Note: the PDK is modified. The flow below ran on IHP SG13G2 with a modified .lib file, in which the cells' delays, pin capacitances and power were randomly rescaled. The results are therefore not those of the original IHP SG13G2. The other PDK files (.lef, .gds, wire RC) are unchanged.

==> config.mk <==
export PLATFORM = ihp-sg13g2
export DESIGN_NAME = uart_tx_engine
export DESIGN_NICKNAME = d
export VERILOG_FILES = /design/src/rtl/uart_tx_engine.sv
export SDC_FILE = /design/constraint.sdc
export NUM_CORES = 1
export LEC_CHECK = 0
export BUFFER_PORTS_ARGS = -buffer_cell sg13g2_buf_4
export CAP_MARGIN = 20
export CORE_AREA = 18 18 104 90
export DETAILED_ROUTE_END_ITERATION = 10
export DIE_AREA = 0 0 122 108
export LIB_FILES = /design/modified/sg13g2_stdcell_typ_1p20V_25C.lib
export PLACE_DENSITY_LB_ADDON = 0.15
export SYNTH_ARGS = -nofsm -noshare
export SYNTH_HDL_FRONTEND = slang
export SYNTH_SLANG_ARGS = --single-unit
==> constraint.sdc <==
create_clock -name clk -period 1.6 [get_ports clk]
set_clock_uncertainty 0.05 [all_clocks]
set_input_delay 0.32 -clock clk [delete_from_list [all_inputs] [get_ports clk]]
set_output_delay 0.32 -clock clk [all_outputs]
set_load 0.03 [all_outputs]
==> src/rtl/uart_tx_engine.sv <==
// UART transmitter: 8-bit frames with optional even/odd parity and 1 or 2 stop bits.
// A ready/valid handshake allows back-to-back frames with no idle gap on the line.
module uart_tx_engine #(
  parameter int unsigned CLOCK_FREQ = 50_000_000,
  parameter int unsigned BAUD_RATE  = 115_200,
  parameter int unsigned PARITY     = 0,
  parameter int unsigned STOP_BITS  = 1
) (
  input  logic       clk,
  input  logic       rst,
  input  logic [7:0] data_in,
  input  logic       data_in_valid,
  output logic       data_in_ready,
  output logic       serial_out
);

  localparam int unsigned CLOCKS_PER_BIT = CLOCK_FREQ / BAUD_RATE;
  localparam int unsigned CNT_W = (CLOCKS_PER_BIT > 2) ? $clog2(CLOCKS_PER_BIT) : 1;
  localparam int unsigned IDX_W = 4;
  localparam logic [CNT_W-1:0] CNT_LAST  = CNT_W'(CLOCKS_PER_BIT - 1);
  localparam logic [CNT_W-1:0] CNT_PRE   = CNT_W'(CLOCKS_PER_BIT - 2);
  localparam logic [IDX_W-1:0] STOP_LAST = IDX_W'(STOP_BITS - 1);
  localparam logic             PAR_EN    = (PARITY != 0);
  localparam logic             PAR_ODD   = (PARITY == 2);

  if (CLOCKS_PER_BIT < 2 || PARITY > 2 || STOP_BITS < 1 || STOP_BITS > 2) begin : g_param_err
    $error("uart_tx_engine: illegal parameters (CLOCKS_PER_BIT=%0d PARITY=%0d STOP_BITS=%0d)",
           CLOCKS_PER_BIT, PARITY, STOP_BITS);
  end

  typedef enum logic [2:0] {
    IDLE   = 3'd0,
    START  = 3'd1,
    DATA   = 3'd2,
    PARBIT = 3'd3,
    STOP   = 3'd4
  } state_t;

  state_t           state_q, state_d;
  logic [CNT_W-1:0] cnt_q, cnt_d;
  logic [IDX_W-1:0] bit_q, bit_d;
  logic [7:0]       shift_q, shift_d;
  logic             par_q, par_d;
  logic             tx_d;
  logic             rdy_d;
  logic             accept_c;
  logic             wrap_c;

  assign accept_c = data_in_valid && data_in_ready;
  assign wrap_c   = (cnt_q == CNT_LAST);

  // State and registered outputs
  always_ff @(posedge clk) begin
    if (rst) begin
      state_q       <= IDLE;
      cnt_q         <= '0;
      bit_q         <= '0;
      shift_q       <= '0;
      par_q         <= 1'b0;
      serial_out    <= 1'b1;
      data_in_ready <= 1'b1;
    end else begin
      state_q       <= state_d;
      cnt_q         <= cnt_d;
      bit_q         <= bit_d;
      shift_q       <= shift_d;
      par_q         <= par_d;
      serial_out    <= tx_d;
      data_in_ready <= rdy_d;
    end
  end

  // Next state, bit timing and line value
  always_comb begin
    state_d = state_q;
    cnt_d   = cnt_q;
    bit_d   = bit_q;
    shift_d = shift_q;
    par_d   = par_q;
    tx_d    = serial_out;
    rdy_d   = data_in_ready;

    if (state_q != IDLE) begin
      cnt_d = wrap_c ? '0 : cnt_q + CNT_W'(1);
    end

    case (state_q)
      IDLE: begin
        tx_d  = 1'b1;
        rdy_d = 1'b1;
      end
      START: begin
        if (wrap_c) begin
          state_d = DATA;
          bit_d   = '0;
          tx_d    = shift_q[0];
        end
      end
      DATA: begin
        if (wrap_c) begin
          shift_d = shift_q >> 1;
          if (bit_q == IDX_W'(7)) begin
            bit_d = '0;
            if (PAR_EN) begin
              state_d = PARBIT;
              tx_d    = par_q;
            end else begin
              state_d = STOP;
              tx_d    = 1'b1;
            end
          end else begin
            bit_d = bit_q + IDX_W'(1);
            tx_d  = shift_q[1];
          end
        end
      end
      PARBIT: begin
        if (wrap_c) begin
          state_d = STOP;
          bit_d   = '0;
          tx_d    = 1'b1;
        end
      end
      STOP: begin
        // Raise ready one cycle early so an accept lands on the final stop cycle
        if (bit_q == STOP_LAST && cnt_q == CNT_PRE) begin
          rdy_d = 1'b1;
        end
        if (wrap_c) begin
          if (bit_q == STOP_LAST) begin
            state_d = IDLE;
            bit_d   = '0;
          end else begin
            bit_d = bit_q + IDX_W'(1);
          end
        end
      end
      default: begin
        state_d = IDLE;
        cnt_d   = '0;
        bit_d   = '0;
        tx_d    = 1'b1;
        rdy_d   = 1'b1;
      end
    endcase

    if (accept_c) begin
      state_d = START;
      cnt_d   = '0;
      bit_d   = '0;
      shift_d = data_in;
      par_d   = PAR_ODD ? ~(^data_in) : (^data_in);
      tx_d    = 1'b0;
      rdy_d   = 1'b0;
    end
  end

endmodule

==> ihp-sg13g2_excerpts/config.mk <==
# From ihp-sg13g2/config.mk (excerpt)
# The design's config.mk overrides what is set with ?=.
export DONT_USE_CELLS += \
sg13g2_lgcp_1 \
sg13g2_sighold \
sg13g2_slgcp_1 \
sg13g2_dfrbp_2
export MIN_ROUTING_LAYER    ?= Metal2
export MAX_ROUTING_LAYER    ?= Metal5
==> ihp-sg13g2_excerpts/tech.lef <==
# From ihp-sg13g2/lef/sg13g2_tech.lef (excerpt)
LAYER Metal2
  TYPE ROUTING ;
  DIRECTION VERTICAL ;
  PITCH 0.48 ;
  WIDTH 0.20 ;
END Metal2
LAYER Metal3
  TYPE ROUTING ;
  DIRECTION HORIZONTAL ;
  PITCH 0.42 ;
  WIDTH 0.20 ;
END Metal3
LAYER Metal4
  TYPE ROUTING ;
  DIRECTION VERTICAL ;
  PITCH 0.48 ;
  WIDTH 0.20 ;
END Metal4
LAYER Metal5
  TYPE ROUTING ;
  DIRECTION HORIZONTAL ;
  PITCH 0.42 ;
  WIDTH 0.20 ;
END Metal5
# From ihp-sg13g2/lef/sg13g2_stdcell.lef (excerpt)
SITE CoreSite
  CLASS CORE ;
  SIZE 0.48 BY 3.78 ;
END CoreSite
==> ihp-sg13g2_excerpts/setRC.tcl <==
# From ihp-sg13g2/setRC.tcl (excerpt)
# kohm/um and pF/um, for estimates until the routed wires are extracted.
set_layer_rc -layer Metal2 -resistance 2.53519E-03 -capacitance 1.69121E-04
set_layer_rc -layer Metal3 -resistance 1.54329E-03 -capacitance 1.82832E-04
set_layer_rc -layer Metal4 -resistance 6.31424E-04 -capacitance 1.66454E-04
set_layer_rc -layer Metal5 -resistance 6.84051E-04 -capacitance 8.57431E-05
set_wire_rc -signal -resistance 2.07259E-03 -capacitance 1.73072E-04
set_wire_rc -clock -resistance 2.48603E-03 -capacitance 1.44812E-04
==> ihp-sg13g2_excerpts/modified/cells.lib <==
/* modified .lib: these are not the original PDK's values */
/* An excerpt, not the whole library; the values are the modified ones that the flow read. Cells:
   for some kinds of gate, the type with the most instances after synthesis (run 1). Some cells of
   the worst setup path after layout (run 1) are included. Delay tables are given for some arcs of
   that path, cut to the rows and columns near its slews and loads. Further tables are examples,
   with their first few index points only. Everything else is left out. */
/* /design/modified/sg13g2_stdcell_typ_1p20V_25C.lib (modified) */
library (sg13g2_stdcell_typ_1p20V_25C) {
  delay_model : table_lookup;
  capacitive_load_unit (1,pf);
  leakage_power_unit : "1pW";
  time_unit : "1ns";
  voltage_unit : "1V";
  nom_voltage : 1.2;
  power_lut_template (POWER_7x7ds1) {
    variable_1 : input_transition_time;
    variable_2 : total_output_net_capacitance;
  }
  lu_table_template (TIMING_DELAY_7x7ds1) {
    variable_1 : input_net_transition;
    variable_2 : total_output_net_capacitance;
  }
  power_lut_template (passive_POWER_7x1ds1) {
    variable_1 : input_transition_time;
  }
  cell (sg13g2_a21oi_1) {
    area : 9.072;
    cell_leakage_power : 242.691;
    pin (Y) {
      direction : "output";
      function : "!((A1*A2)+B1)";
      max_capacitance : 0.3;
      timing () {
        related_pin : "A1";
        timing_sense : negative_unate;
        timing_type : combinational;
        cell_rise (TIMING_DELAY_7x7ds1) {
          index_1 ("0.0186, 0.0966");
          index_2 ("0.001, 0.0234");
          values ( \
            "0.0750563, 0.285925", \
            "0.116236, 0.337859" \
          );
        }
      }
      internal_power () {
        related_pin : "B1";
        rise_power (POWER_7x7ds1) {
          index_1 ("0.0186, 0.0966, 0.174");
          index_2 ("0.001, 0.0234, 0.039");
          values ( \
            "0.00275597, 0.00330585, 0.00325512", \
            "0.00268293, 0.00300001, 0.00305904", \
            "0.00287217, 0.00290594, 0.00297906" \
          );
        }
      }
    }
    pin (A1) {
      direction : "input";
      capacitance : 0.00343587;
    }
    pin (A2) {
      direction : "input";
      capacitance : 0.00347642;
    }
    pin (B1) {
      direction : "input";
      capacitance : 0.00328125;
    }
  }
  cell (sg13g2_and2_1) {
    area : 9.072;
    cell_leakage_power : 178.893;
    pin (X) {
      direction : "output";
      function : "(A*B)";
      max_capacitance : 0.3;
    }
    pin (A) {
      direction : "input";
      capacitance : 0.00236458;
    }
    pin (B) {
      direction : "input";
      capacitance : 0.00235859;
    }
  }
  cell (sg13g2_and4_1) {
    area : 14.5152;
    pin (X) {
      direction : "output";
      function : "(A*B*C*D)";
      max_capacitance : 0.3;
      timing () {
        related_pin : "D";
        timing_sense : positive_unate;
        timing_type : combinational;
        cell_rise (TIMING_DELAY_7x7ds1) {
          index_1 ("0.0186, 0.0966");
          index_2 ("0.001, 0.0234");
          values ( \
            "0.19833, 0.315971", \
            "0.238019, 0.356204" \
          );
        }
      }
    }
    pin (A) {
      direction : "input";
      capacitance : 0.00220389;
    }
    pin (B) {
      direction : "input";
      capacitance : 0.00232108;
    }
    pin (C) {
      direction : "input";
      capacitance : 0.00231681;
    }
    pin (D) {
      direction : "input";
      capacitance : 0.00232421;
    }
  }
  cell (sg13g2_buf_1) {
    area : 7.2576;
    cell_leakage_power : 114.73;
    pin (X) {
      direction : "output";
      function : "A";
      max_capacitance : 0.3;
    }
    pin (A) {
      direction : "input";
      capacitance : 0.00269343;
    }
  }
  cell (sg13g2_buf_2) {
    area : 9.072;
    pin (X) {
      direction : "output";
      function : "A";
      max_capacitance : 0.6;
      timing () {
        related_pin : "A";
        timing_sense : positive_unate;
        timing_type : combinational;
        cell_rise (TIMING_DELAY_7x7ds1) {
          index_1 ("0.0966, 0.174, 0.3294");
          index_2 ("0.001, 0.0468");
          values ( \
            "0.0991189, 0.174606", \
            "0.124797, 0.201855", \
            "0.16196, 0.2435" \
          );
        }
      }
    }
    pin (A) {
      direction : "input";
      capacitance : 0.00311692;
    }
  }
  cell (sg13g2_dfrbpq_1) {
    area : 48.9888;
    cell_leakage_power : 745.353;
    pin (Q) {
      direction : "output";
      function : "IQ";
      max_capacitance : 0.3;
      timing () {
        related_pin : "CLK";
        timing_sense : non_unate;
        timing_type : rising_edge;
        cell_rise (TIMING_DELAY_7x7ds1) {
          index_1 ("0.0186, 0.0966");
          index_2 ("0.001, 0.0234, 0.039");
          values ( \
            "0.200079, 0.283592, 0.339036", \
            "0.24817, 0.332419, 0.388012" \
          );
        }
      }
    }
    pin (CLK) {
      direction : "input";
      capacitance : 0.00238192;
      internal_power () {
        rise_power (passive_POWER_7x1ds1) {
          index_1 ("0.0186, 0.0966, 0.174");
          values ( \
            "0.010384, 0.0100209, 0.0100457" \
          );
        }
      }
    }
    pin (D) {
      direction : "input";
      capacitance : 0.00122087;
    }
    pin (RESET_B) {
      direction : "input";
      capacitance : 0.00437453;
    }
    ff (IQ,IQN) {
      clear : "RESET_B'";
      clocked_on : "CLK";
      next_state : "D";
    }
  }
  cell (sg13g2_inv_1) {
    area : 5.4432;
    cell_leakage_power : 100.175;
    pin (Y) {
      direction : "output";
      function : "!(A)";
      max_capacitance : 0.3;
      timing () {
        related_pin : "A";
        timing_sense : negative_unate;
        timing_type : combinational;
        cell_rise (TIMING_DELAY_7x7ds1) {
          index_1 ("0.0186, 0.0966, 0.174");
          index_2 ("0.001, 0.0234");
          values ( \
            "0.0257059, 0.106121", \
            "0.0497917, 0.159224", \
            "0.0618241, 0.201288" \
          );
        }
      }
    }
    pin (A) {
      direction : "input";
      capacitance : 0.00249468;
    }
  }
  cell (sg13g2_mux2_1) {
    area : 18.144;
    cell_leakage_power : 391.679;
    pin (X) {
      direction : "output";
      function : "(!S*A0)+(S*A1)";
      max_capacitance : 0.3;
      timing () {
        related_pin : "A0";
        timing_sense : positive_unate;
        timing_type : combinational;
        cell_rise (TIMING_DELAY_7x7ds1) {
          index_1 ("0.0186, 0.0966, 0.174");
          index_2 ("0.001, 0.0234, 0.039");
          values ( \
            "0.10809, 0.204709, 0.265441", \
            "0.156678, 0.253753, 0.314617", \
            "0.189742, 0.288039, 0.349098" \
          );
        }
      }
    }
    pin (A0) {
      direction : "input";
      capacitance : 0.00241908;
    }
    pin (A1) {
      direction : "input";
      capacitance : 0.00250961;
    }
    pin (S) {
      direction : "input";
      capacitance : 0.00439377;
    }
  }
  cell (sg13g2_nand2_1) {
    area : 7.2576;
    cell_leakage_power : 101.557;
    pin (Y) {
      direction : "output";
      function : "!(A*B)";
      max_capacitance : 0.3;
    }
    pin (A) {
      direction : "input";
      capacitance : 0.00268391;
    }
    pin (B) {
      direction : "input";
      capacitance : 0.00276965;
    }
  }
  cell (sg13g2_nand2_2) {
    area : 10.8864;
    pin (Y) {
      direction : "output";
      function : "!(A*B)";
      max_capacitance : 0.6;
      timing () {
        related_pin : "B";
        timing_sense : negative_unate;
        timing_type : combinational;
        cell_fall (TIMING_DELAY_7x7ds1) {
          index_1 ("0.0186, 0.0966");
          index_2 ("0.001, 0.0468");
          values ( \
            "0.0429309, 0.170477", \
            "0.073415, 0.217796" \
          );
        }
      }
    }
    pin (A) {
      direction : "input";
      capacitance : 0.00520021;
    }
    pin (B) {
      direction : "input";
      capacitance : 0.00531321;
    }
  }
  cell (sg13g2_nor2b_2) {
    area : 12.7008;
    pin (Y) {
      direction : "output";
      function : "!(A+!B_N)";
      max_capacitance : 0.6;
      timing () {
        related_pin : "B_N";
        timing_sense : positive_unate;
        timing_type : combinational;
        cell_rise (TIMING_DELAY_7x7ds1) {
          index_1 ("0.0186, 0.0966, 0.174");
          index_2 ("0.001, 0.0468");
          values ( \
            "0.101339, 0.276037", \
            "0.150393, 0.325244", \
            "0.182961, 0.358834" \
          );
        }
      }
    }
    pin (A) {
      direction : "input";
      capacitance : 0.0058418;
    }
    pin (B_N) {
      direction : "input";
      capacitance : 0.00276088;
    }
  }
  cell (sg13g2_nor3_1) {
    area : 9.072;
    cell_leakage_power : 101.74;
    pin (Y) {
      direction : "output";
      function : "!(A+B+C)";
      max_capacitance : 0.3;
      internal_power () {
        related_pin : "C";
        rise_power (POWER_7x7ds1) {
          index_1 ("0.0186, 0.0966");
          index_2 ("0.001, 0.0234");
          values ( \
            "0.00417296, 0.00463199", \
            "0.00398333, 0.00433061" \
          );
        }
      }
    }
    pin (A) {
      direction : "input";
      capacitance : 0.00310131;
    }
    pin (B) {
      direction : "input";
      capacitance : 0.00311293;
    }
    pin (C) {
      direction : "input";
      capacitance : 0.00298572;
    }
  }
  cell (sg13g2_o21ai_1) {
    area : 9.072;
    cell_leakage_power : 220.354;
    pin (Y) {
      direction : "output";
      function : "!((A1+A2)*B1)";
      max_capacitance : 0.3;
      timing () {
        related_pin : "A1";
        timing_sense : negative_unate;
        timing_type : combinational;
        cell_rise (TIMING_DELAY_7x7ds1) {
          index_1 ("0.0186, 0.0966");
          index_2 ("0.001, 0.0234, 0.039");
          values ( \
            "0.0795414, 0.266116, 0.393871", \
            "0.113464, 0.304678, 0.43277" \
          );
        }
      }
    }
    pin (A1) {
      direction : "input";
      capacitance : 0.00357384;
    }
    pin (A2) {
      direction : "input";
      capacitance : 0.00354104;
    }
    pin (B1) {
      direction : "input";
      capacitance : 0.00340221;
    }
  }
  cell (sg13g2_or3_1) {
    area : 12.7008;
    cell_leakage_power : 231.654;
    pin (X) {
      direction : "output";
      function : "(A+B+C)";
      max_capacitance : 0.3;
      timing () {
        related_pin : "A";
        timing_sense : positive_unate;
        timing_type : combinational;
        cell_fall (TIMING_DELAY_7x7ds1) {
          index_1 ("0.0966, 0.174");
          index_2 ("0.001, 0.0234");
          values ( \
            "0.255957, 0.376115", \
            "0.286123, 0.408174" \
          );
        }
      }
    }
    pin (A) {
      direction : "input";
      capacitance : 0.00272394;
    }
    pin (B) {
      direction : "input";
      capacitance : 0.00265401;
    }
    pin (C) {
      direction : "input";
      capacitance : 0.00252323;
    }
  }
  cell (sg13g2_tiehi) {
    area : 7.2576;
    cell_leakage_power : 87.0991;
    pin (L_HI) {
      direction : "output";
      function : "1";
    }
  }
  cell (sg13g2_xnor2_1) {
    area : 14.5152;
    cell_leakage_power : 237.616;
    pin (Y) {
      direction : "output";
      function : "!(A^B)";
      max_capacitance : 0.3;
      timing () {
        related_pin : "A";
        timing_sense : non_unate;
        timing_type : combinational;
        cell_rise (TIMING_DELAY_7x7ds1) {
          index_1 ("0.0186, 0.0966");
          index_2 ("0.001, 0.0234");
          values ( \
            "0.0620116, 0.212513", \
            "0.0934091, 0.249185" \
          );
        }
      }
    }
    pin (A) {
      direction : "input";
      capacitance : 0.00579044;
    }
    pin (B) {
      direction : "input";
      capacitance : 0.00524096;
    }
  }
}
(results with the modified .lib)
**The excerpt's cells in the synthesized netlist (run 1)**

Cells by type:

| library cell | count | area (um^2) |
|---|---|---|
| dfrbpq_1 | 26 | 1273.7 |
| a21oi_1 | 22 | 199.6 |
| nor3_1 | 15 | 136.1 |
| nand2_1 | 12 | 87.1 |
| mux2_1 | 7 | 127.0 |
| o21ai_1 | 7 | 63.5 |
| xnor2_1 | 5 | 72.6 |
| buf_1 | 4 | 29.0 |
| inv_1 | 4 | 21.8 |
| and2_1 | 3 | 27.2 |
| nor2b_2 | 2 | 25.4 |
| or3_1 | 2 | 25.4 |
| nand2_2 | 2 | 21.8 |
| and4_1 | 1 | 14.5 |
| buf_2 | 1 | 9.1 |
| tiehi | 1 | 7.3 |
| other types (21) | 62 | 736.6 |
| total | 176 | 2877.6 |

**Slew, load and delay along the final worst setup path (run 1)**

Loads are pin plus wire capacitance. Wire resistance can move a delay away from a plain table lookup.

- Kind: flip-flop to flip-flop
- Launch clock arrival: 0.2137 ns

Arcs:

| library cell | pins | transitions | input wire delay (ns) | slew at the input (ns) | load capacitance (pF) | arc delay (ns) | output arrival (ns) |
|---|---|---|---|---|---|---|---|
| dfrbpq_1 | CLK to Q | rise to rise | 0.0000 | 0.0485 | 0.0066 | 0.2396 | 0.4533 |
| nor2b_2 | B_N to Y | rise to rise | 0.0000 | 0.0479 | 0.0080 | 0.1466 | 0.6000 |
| and4_1 | D to X | rise to rise | 0.0001 | 0.0792 | 0.0140 | 0.2973 | 0.8974 |
| buf_2 | A to X | rise to rise | 0.0002 | 0.1127 | 0.0336 | 0.1582 | 1.0557 |
| nand2_2 | B to Y | rise to fall | 0.0004 | 0.0839 | 0.0175 | 0.1193 | 1.1755 |
| or3_1 | A to X | fall to fall | 0.0001 | 0.1080 | 0.0042 | 0.2775 | 1.4531 |
| a21oi_1 | A1 to Y | fall to rise | 0.0000 | 0.0596 | 0.0035 | 0.1213 | 1.5744 |

- Data arrival time: 1.5745 ns
- Required time: 1.5846 ns
- Slack: 0.0102 ns

(results with the modified .lib)
==> results of run 1 <==
-- what timing repair did --
action,in CTS,in global routing
gates resized for setup,2,9
gates cloned,0,0
setup endpoints to repair,1,16
pin swaps,5,19
setup buffers,2,8
-- layer usage --
layer   wire length (µm)  global-route usage  vias up
Metal3              2090              0.0872       24
Metal2              2770               0.140      631
Metal1                 -                   -      767
Metal5                 0                   0        -
Metal4               164                   0        0
-- placed cells by master (no fill, tap or decap), drive strengths merged --
master  count
a21o        2
a21oi      24
a221oi      1
a22oi       1
and2        5
and3        2
and4        1
buf        58
dfrbpq     26
inv         6
mux2        7
nand2      14
nand2b      6
nand3       4
nand3b      3
nand4       2
nor2       17
nor2b       3
nor3       23
nor4        2
o21ai       7
or2         3
or3         2
or4         1
tiehi      26
xnor2       5
xor2        3
-- worst max path at each step --
stage / from / endpoint / slack (ps) / depth (start not counted)
after floorplan: data_in_ready / shift_q[6] / 40 / 6
after global placement: cnt_q[7] / bit_q[3] / 80 / 6
after detailed placement: bit_q[0] / serial_out / -9 / 5
after CTS: cnt_q[8] / state_q[2] / 10 / 6
after global routing: cnt_q[7] / state_q[2] / -70 / 7
final: cnt_q[7] / state_q[2] / 10 / 6
-- worst reg2reg max path: stages (launching register included) --
cell,delay (ps)
dfrbpq_1,240
nor2b_2,150
and4_1,300
buf_2,160
nand2_2,120
or3_1,280
a21oi_1,120
-- state kept, by name, indices dropped and copies added, names as in the netlist --
register and flops:
bit_q 4, cnt_q 9, data_in_ready 1, serial_out 1, shift_q 8, state_q 3
-- through the flow --
| step | std cells | instance area [µm²] | TNS (ps) | power [mW] |
|---|---|---|---|---|
| 2_1_floorplan | 201 | 3060 | 0 | 0.954 |
| 3_3_place_gp | 237 | 3380 | 0 | 0.994 |
| 3_5_place_dp | 237 | 3380 | -8.95 | 0.997 |
| 4_1_cts | 246 | 3480 | 0 | 1.24 |
| 5_1_grt | 254 | 3570 | -217 | 1.28 |
| 6_report | 254 | 3570 | 0 | 1.23 |
-- cells by family after synthesis --
| logic type | after synthesis | synth area share |
|---|---|---|
| xor gates and xnor gates | 8 | 0.0404 |
| buffers and inverters | 11 | 0.0372 |
| AOI/OAI and AO/OA | 35 | 0.119 |
| DFF | 26 | 0.443 |
| other | 1 | 0.00252 |
| and+or+nand+nor | 88 | 0.314 |
| muxes | 7 | 0.0441 |
-- power groups by stage --
stage                     Combinational, mW  Sequential, mW  Clock (mW)
after detailed placement              0.129           0.868           0
after global placement                0.127           0.867           0
after floorplan                      0.0830           0.871           0
after CTS                             0.130           0.856       0.253
final                                 0.132           0.857       0.239
after global routing                  0.145           0.857       0.279
-- layout make-up --
cell class              count  area (µm²)
clock inverters             2        10.9
fillers                   321        2250
repair buffers             53         483
tie cells                  26         189
multi-input cells         138        1510
flip-flops and latches     26        1280
inverters                   4        21.8
clock buffers               5        72.6
==> metrics.txt, run 1 <==
outcome=finished clean; fmax=629 MHz; Avg Inst Size Synth=16.4 µm²; count leader, synth=dfrbpq_1; Layout area overhead=24.0%; Least-Margin Pin Slew=268 ps; Setup WS pre-CTS=-8.95 ps; MaxCap Viol Count=0; fin. max-slew vios=0; cells after synthesis=176; combinational power share=0.108; largest net degree at the start of global routing=9; H-tree levels=2; static leakage=226 nW; Slew Limit Headroom=0.893; # hold bufs at CTS=0; antenna cells=0; Max stage delay on crit path=300 ps; area leader, netlist=dfrbpq_1; DRT iter0 DRCs=66; vias in the first global route=1428; initial core utilization=0.495; global-route wire length before repair=8.32 mm; Hold Path Sink=state_q[0]; # setup viols final=0; R2R Path Start=cnt_q[7]; WP data required=1580 ps; n_taps=0; die area=0.0132 mm²; switching share of total power=0.178; Cell Chain, Critical Path=nor2b_2 -> and4_1 -> buf_2 -> nand2_2 -> or3_1 -> a21oi_1; Critical R2R Capture=state_q[2]; Detailed Routing Iterations Pass 1=4; Worst path top cell family by delay=simple AND/OR/NAND/NOR gates; pwr dens=344 mW/mm²; flops & latches, synth=26; GRT Util Overall=0.0558; Max VDD drop=3.35 mV; final hold viol count=0; CTS Buffer Depth=2; Cell Area, Synth=0.00288 mm²; max-fanout violation count=0; worst hold margin=238 ps; fin crit share=0.994; DP Wirelength=3.83 mm; CP endpoint kind=flop; Commonest cells post-synth=dfrbpq_1 (26), a21oi_1 (22), nor2_1 (15), nor3_1 (15), nand2_1 (12); Pint=1.01 mW; Core Region=0.00581 mm²; Root Driver=buf_4; antenna violations before repair=0; vias=1422; nets@finish=265; total net switching power=0.218 mW; R2R setup slack=10 ps; Yosys cell types=37; final wirelength=5.03 mm; HP Class=in2reg; Port Buffers=12; yosys warns=1; final worst slack=10.2 ps; top cells by area, synth=dfrbpq_1 (44%), a21oi_1 (6.9%), nor3_1 (4.7%); area share of the largest cell type after synthesis=0.443; TritonCTS clock tree=built; hold_sp=rst; Final Wtd Congestion=0.468; wire per inst=19.8 µm; reg2reg path depth=6; RSZ-0062 raised after global routing=true; clock power share=0.195; worst skew pair latency=210 ps; Tmin final=1590 ps; Residual DRC=0; Buf/Inv on CP=1; CTS buffer count=5; GRT overflow=0; part of the power in registers=0.697; startpoint class of the critical path=flop; share of post-route cells with drive strength above 1=0.213; register area share after synthesis=0.443; Die Span Y=108 µm; clock-pin slew on the worst setup and hold paths=50 ps; Clock Sinks=26; CP max-delay cell=and4_1; Critical Path AT=1570 ps; FP Rows=18; Crit Path Class=reg2reg; Die W=122 µm; io pins=13; Max FO, Critical Path=5; Routed Antenna Nets=0; fin util=0.614; top_reg_cell synth=dfrbpq_1; DR vias/cell=5.60; cell count of the worst hold path=2
No activity file was read; power rests on OpenSTA's default activity.
==> inputs of run 2 (changes only) <==
Settings changed: GPL_TIMING_DRIVEN from default to 0.
(results with the modified .lib)
==> run 2 against run 1 <==
The flow now finishes with violations (setup timing); sequential power is essentially flat; core utilization grew 1.1 points; non-clock buffer count shrank 5; clock power shrank 2%; maximum frequency shrank 2.0%.
==> metrics.txt, run 2 (synthesis results as in run 1) <==
outcome=complete, but fails checks; failing checks=setup timing; final worst slack=-22.2 ps (-32.4 ps); Reg with most FFs=cnt_q; worst skew pair latency=210 ps (about the same); DR vias/cell=5.55 (-0.86%); Root Driver=buf_4; wire per inst=19.9 µm (+0.63%); startpoint class of the critical path=flop; fin. max-slew vios=0 (unchanged); Final Wtd Congestion=0.467 (-0.13%); Max VDD drop=1.66 mV (-51%); R2R Path Start=bit_q[1]; DRT iter0 DRCs=86 (+30%); CTS Buffer Depth=2 (unchanged); io pins=13 (unchanged); CTS buffer count=5 (unchanged); fmax=616 MHz (-2.0%); post-route insts no fill=249 (-2.0%); clock-pin slew on the worst setup and hold paths=50 ps (about the same); setup TNS=-22.2 ps (-22.2 ps); WP data required=1580 ps (about the same); Port Buffers=12 (unchanged); MaxCap Viol Count=0 (unchanged); Placed Cells=219 (-7.6%); Layout area overhead=26.1%; Tmin final=1620 ps (+32.4 ps); global-route wire length before repair=7.83 mm (-5.9%); CP endpoint kind=flop; cell count of the worst hold path=3 (+1); Max FO, Critical Path=5 (unchanged); die area=0.0132 mm² (unchanged); vias=1382 (-2.8%); FP Rows=18 (unchanged); # setup viols final=1 (+1); reg2reg path depth=5 (-1); total power=1.23 mW (+0.20%); initial core utilization=0.495 (unchanged); Setup WS pre-CTS=-231 ps (-222 ps); RSZ-0062 raised after global routing=true; most common cell after layout, fill and taps aside=tiehi; vias in the first global route=1341 (-6.1%); DP Wirelength=3.62 mm (-5.6%); final hold viol count=0 (unchanged); fin crit share=1.01 (+0.0202); Hold Path Sink=shift_q[7]; Crit Path Class=reg2reg; GRT overflow=0 (unchanged); TritonCTS clock tree=built; H-tree levels=2 (unchanged); # hold bufs at CTS=0 (unchanged); Slew Limit Headroom=0.888 (-0.00482); antenna cells=0 (unchanged); biggest regs=cnt_q: 9 flops, shift_q: 8 flops, bit_q: 4 flops; max-fanout violation count=0 (unchanged); Core Region=0.00581 mm² (unchanged); HP Class=in2reg; pwr dens=339 mW/mm² (-1.5%); Residual DRC=0 (unchanged); Die Span Y=108 µm (unchanged); Routed Antenna Nets=0 (unchanged); max reg flops=9 (unchanged); nets@finish=260 (-1.9%); Critical Path AT=1600 ps (+30 ps); Clock Sinks=26 (unchanged); Die W=122 µm (unchanged); GRT Util Overall=0.0521 (-0.00369); hold_sp=data_in[7]; largest net degree at the start of global routing=9 (unchanged); R2R setup slack=-20 ps (-30 ps); Detailed Routing Iterations Pass 1=4 (unchanged); antenna violations before repair=0 (unchanged); commonest non-fill, non-tap cells in the layout=tiehi (26), buf_1 (25), a21oi_1 (19), buf_4 (19), dfrbpq_1 (19); share of post-route cells with drive strength above 1=0.273 (+0.0605); static leakage=227 nW (+0.37%); n_taps=0 (unchanged); Least-Margin Pin Slew=280 ps (+12.1 ps); final wirelength=4.96 mm (-1.4%); Critical R2R Capture=serial_out
[run 2: cell count changes in the layout (fill, tap and decap cells not counted), sizes merged]
cell  change
buf       -5
[run 2: how the worst max path moves through the flow]
stage / startpoint / to / cells after the start
final: bit_q[1] / serial_out / 5
after global routing: bit_q[2] / serial_out / 5
after CTS: bit_q[2] / serial_out / 5
after detailed placement: data_in_valid / cnt_q[2] / 8
after global placement: data_in_valid / cnt_q[6] / 7
after floorplan: data_in_ready / shift_q[6] / 6
[run 2: repair_timing]
action / CTS / global route
gates resized for setup: 14 / 12
setup endpoints to repair: 23 / 22
setup buffers: 6 / 19
pin swaps: 6 / 17
[run 2: report_power, final]
group          total [mW]  switching (mW)  internal (mW)
sequential          0.857         0.00998          0.847
clock               0.235           0.133          0.101
combinational       0.139          0.0739         0.0650
[run 2: worst max-delay path, stage by stage (launching register included)]
cell and delay [ps]:
dfrbpq_2 280, nand3_1 150, or2_1 290, a221oi_1 310, a21oi_1 220, a22oi_1 150
[run 2: metrics by stage]
step | util | cell area (µm²) | hold WS [ps]
after floorplan | - | 3060 | 328
after global placement | 0.556 | 3230 | 347
after detailed placement | 0.564 | 3280 | 345
after CTS | 0.595 | 3460 | 314
after global routing | 0.624 | 3630 | 320
final | 0.624 | 3630 | 315
[run 2: layer usage]
metal	up-vias	GRT usage	wire (µm)
Metal5	-	0	0
Metal4	0	0.00204	99
Metal3	21	0.0839	2070
Metal2	606	0.126	2800
Metal1	755	-	-
[run 2: area by class of cell]
| cell class | count | area [µm²] |
|---|---|---|
| inverter | 4 | 23.6 |
| timing repair buffer | 43 | 450 |
| clock inverter | 2 | 10.9 |
| multi-input combinational | 138 | 1540 |
| fill | 302 | 2180 |
| sequential | 26 | 1290 |
| buffer | 5 | 59.9 |
| clock buffer | 5 | 72.6 |
| tie | 26 | 189 |
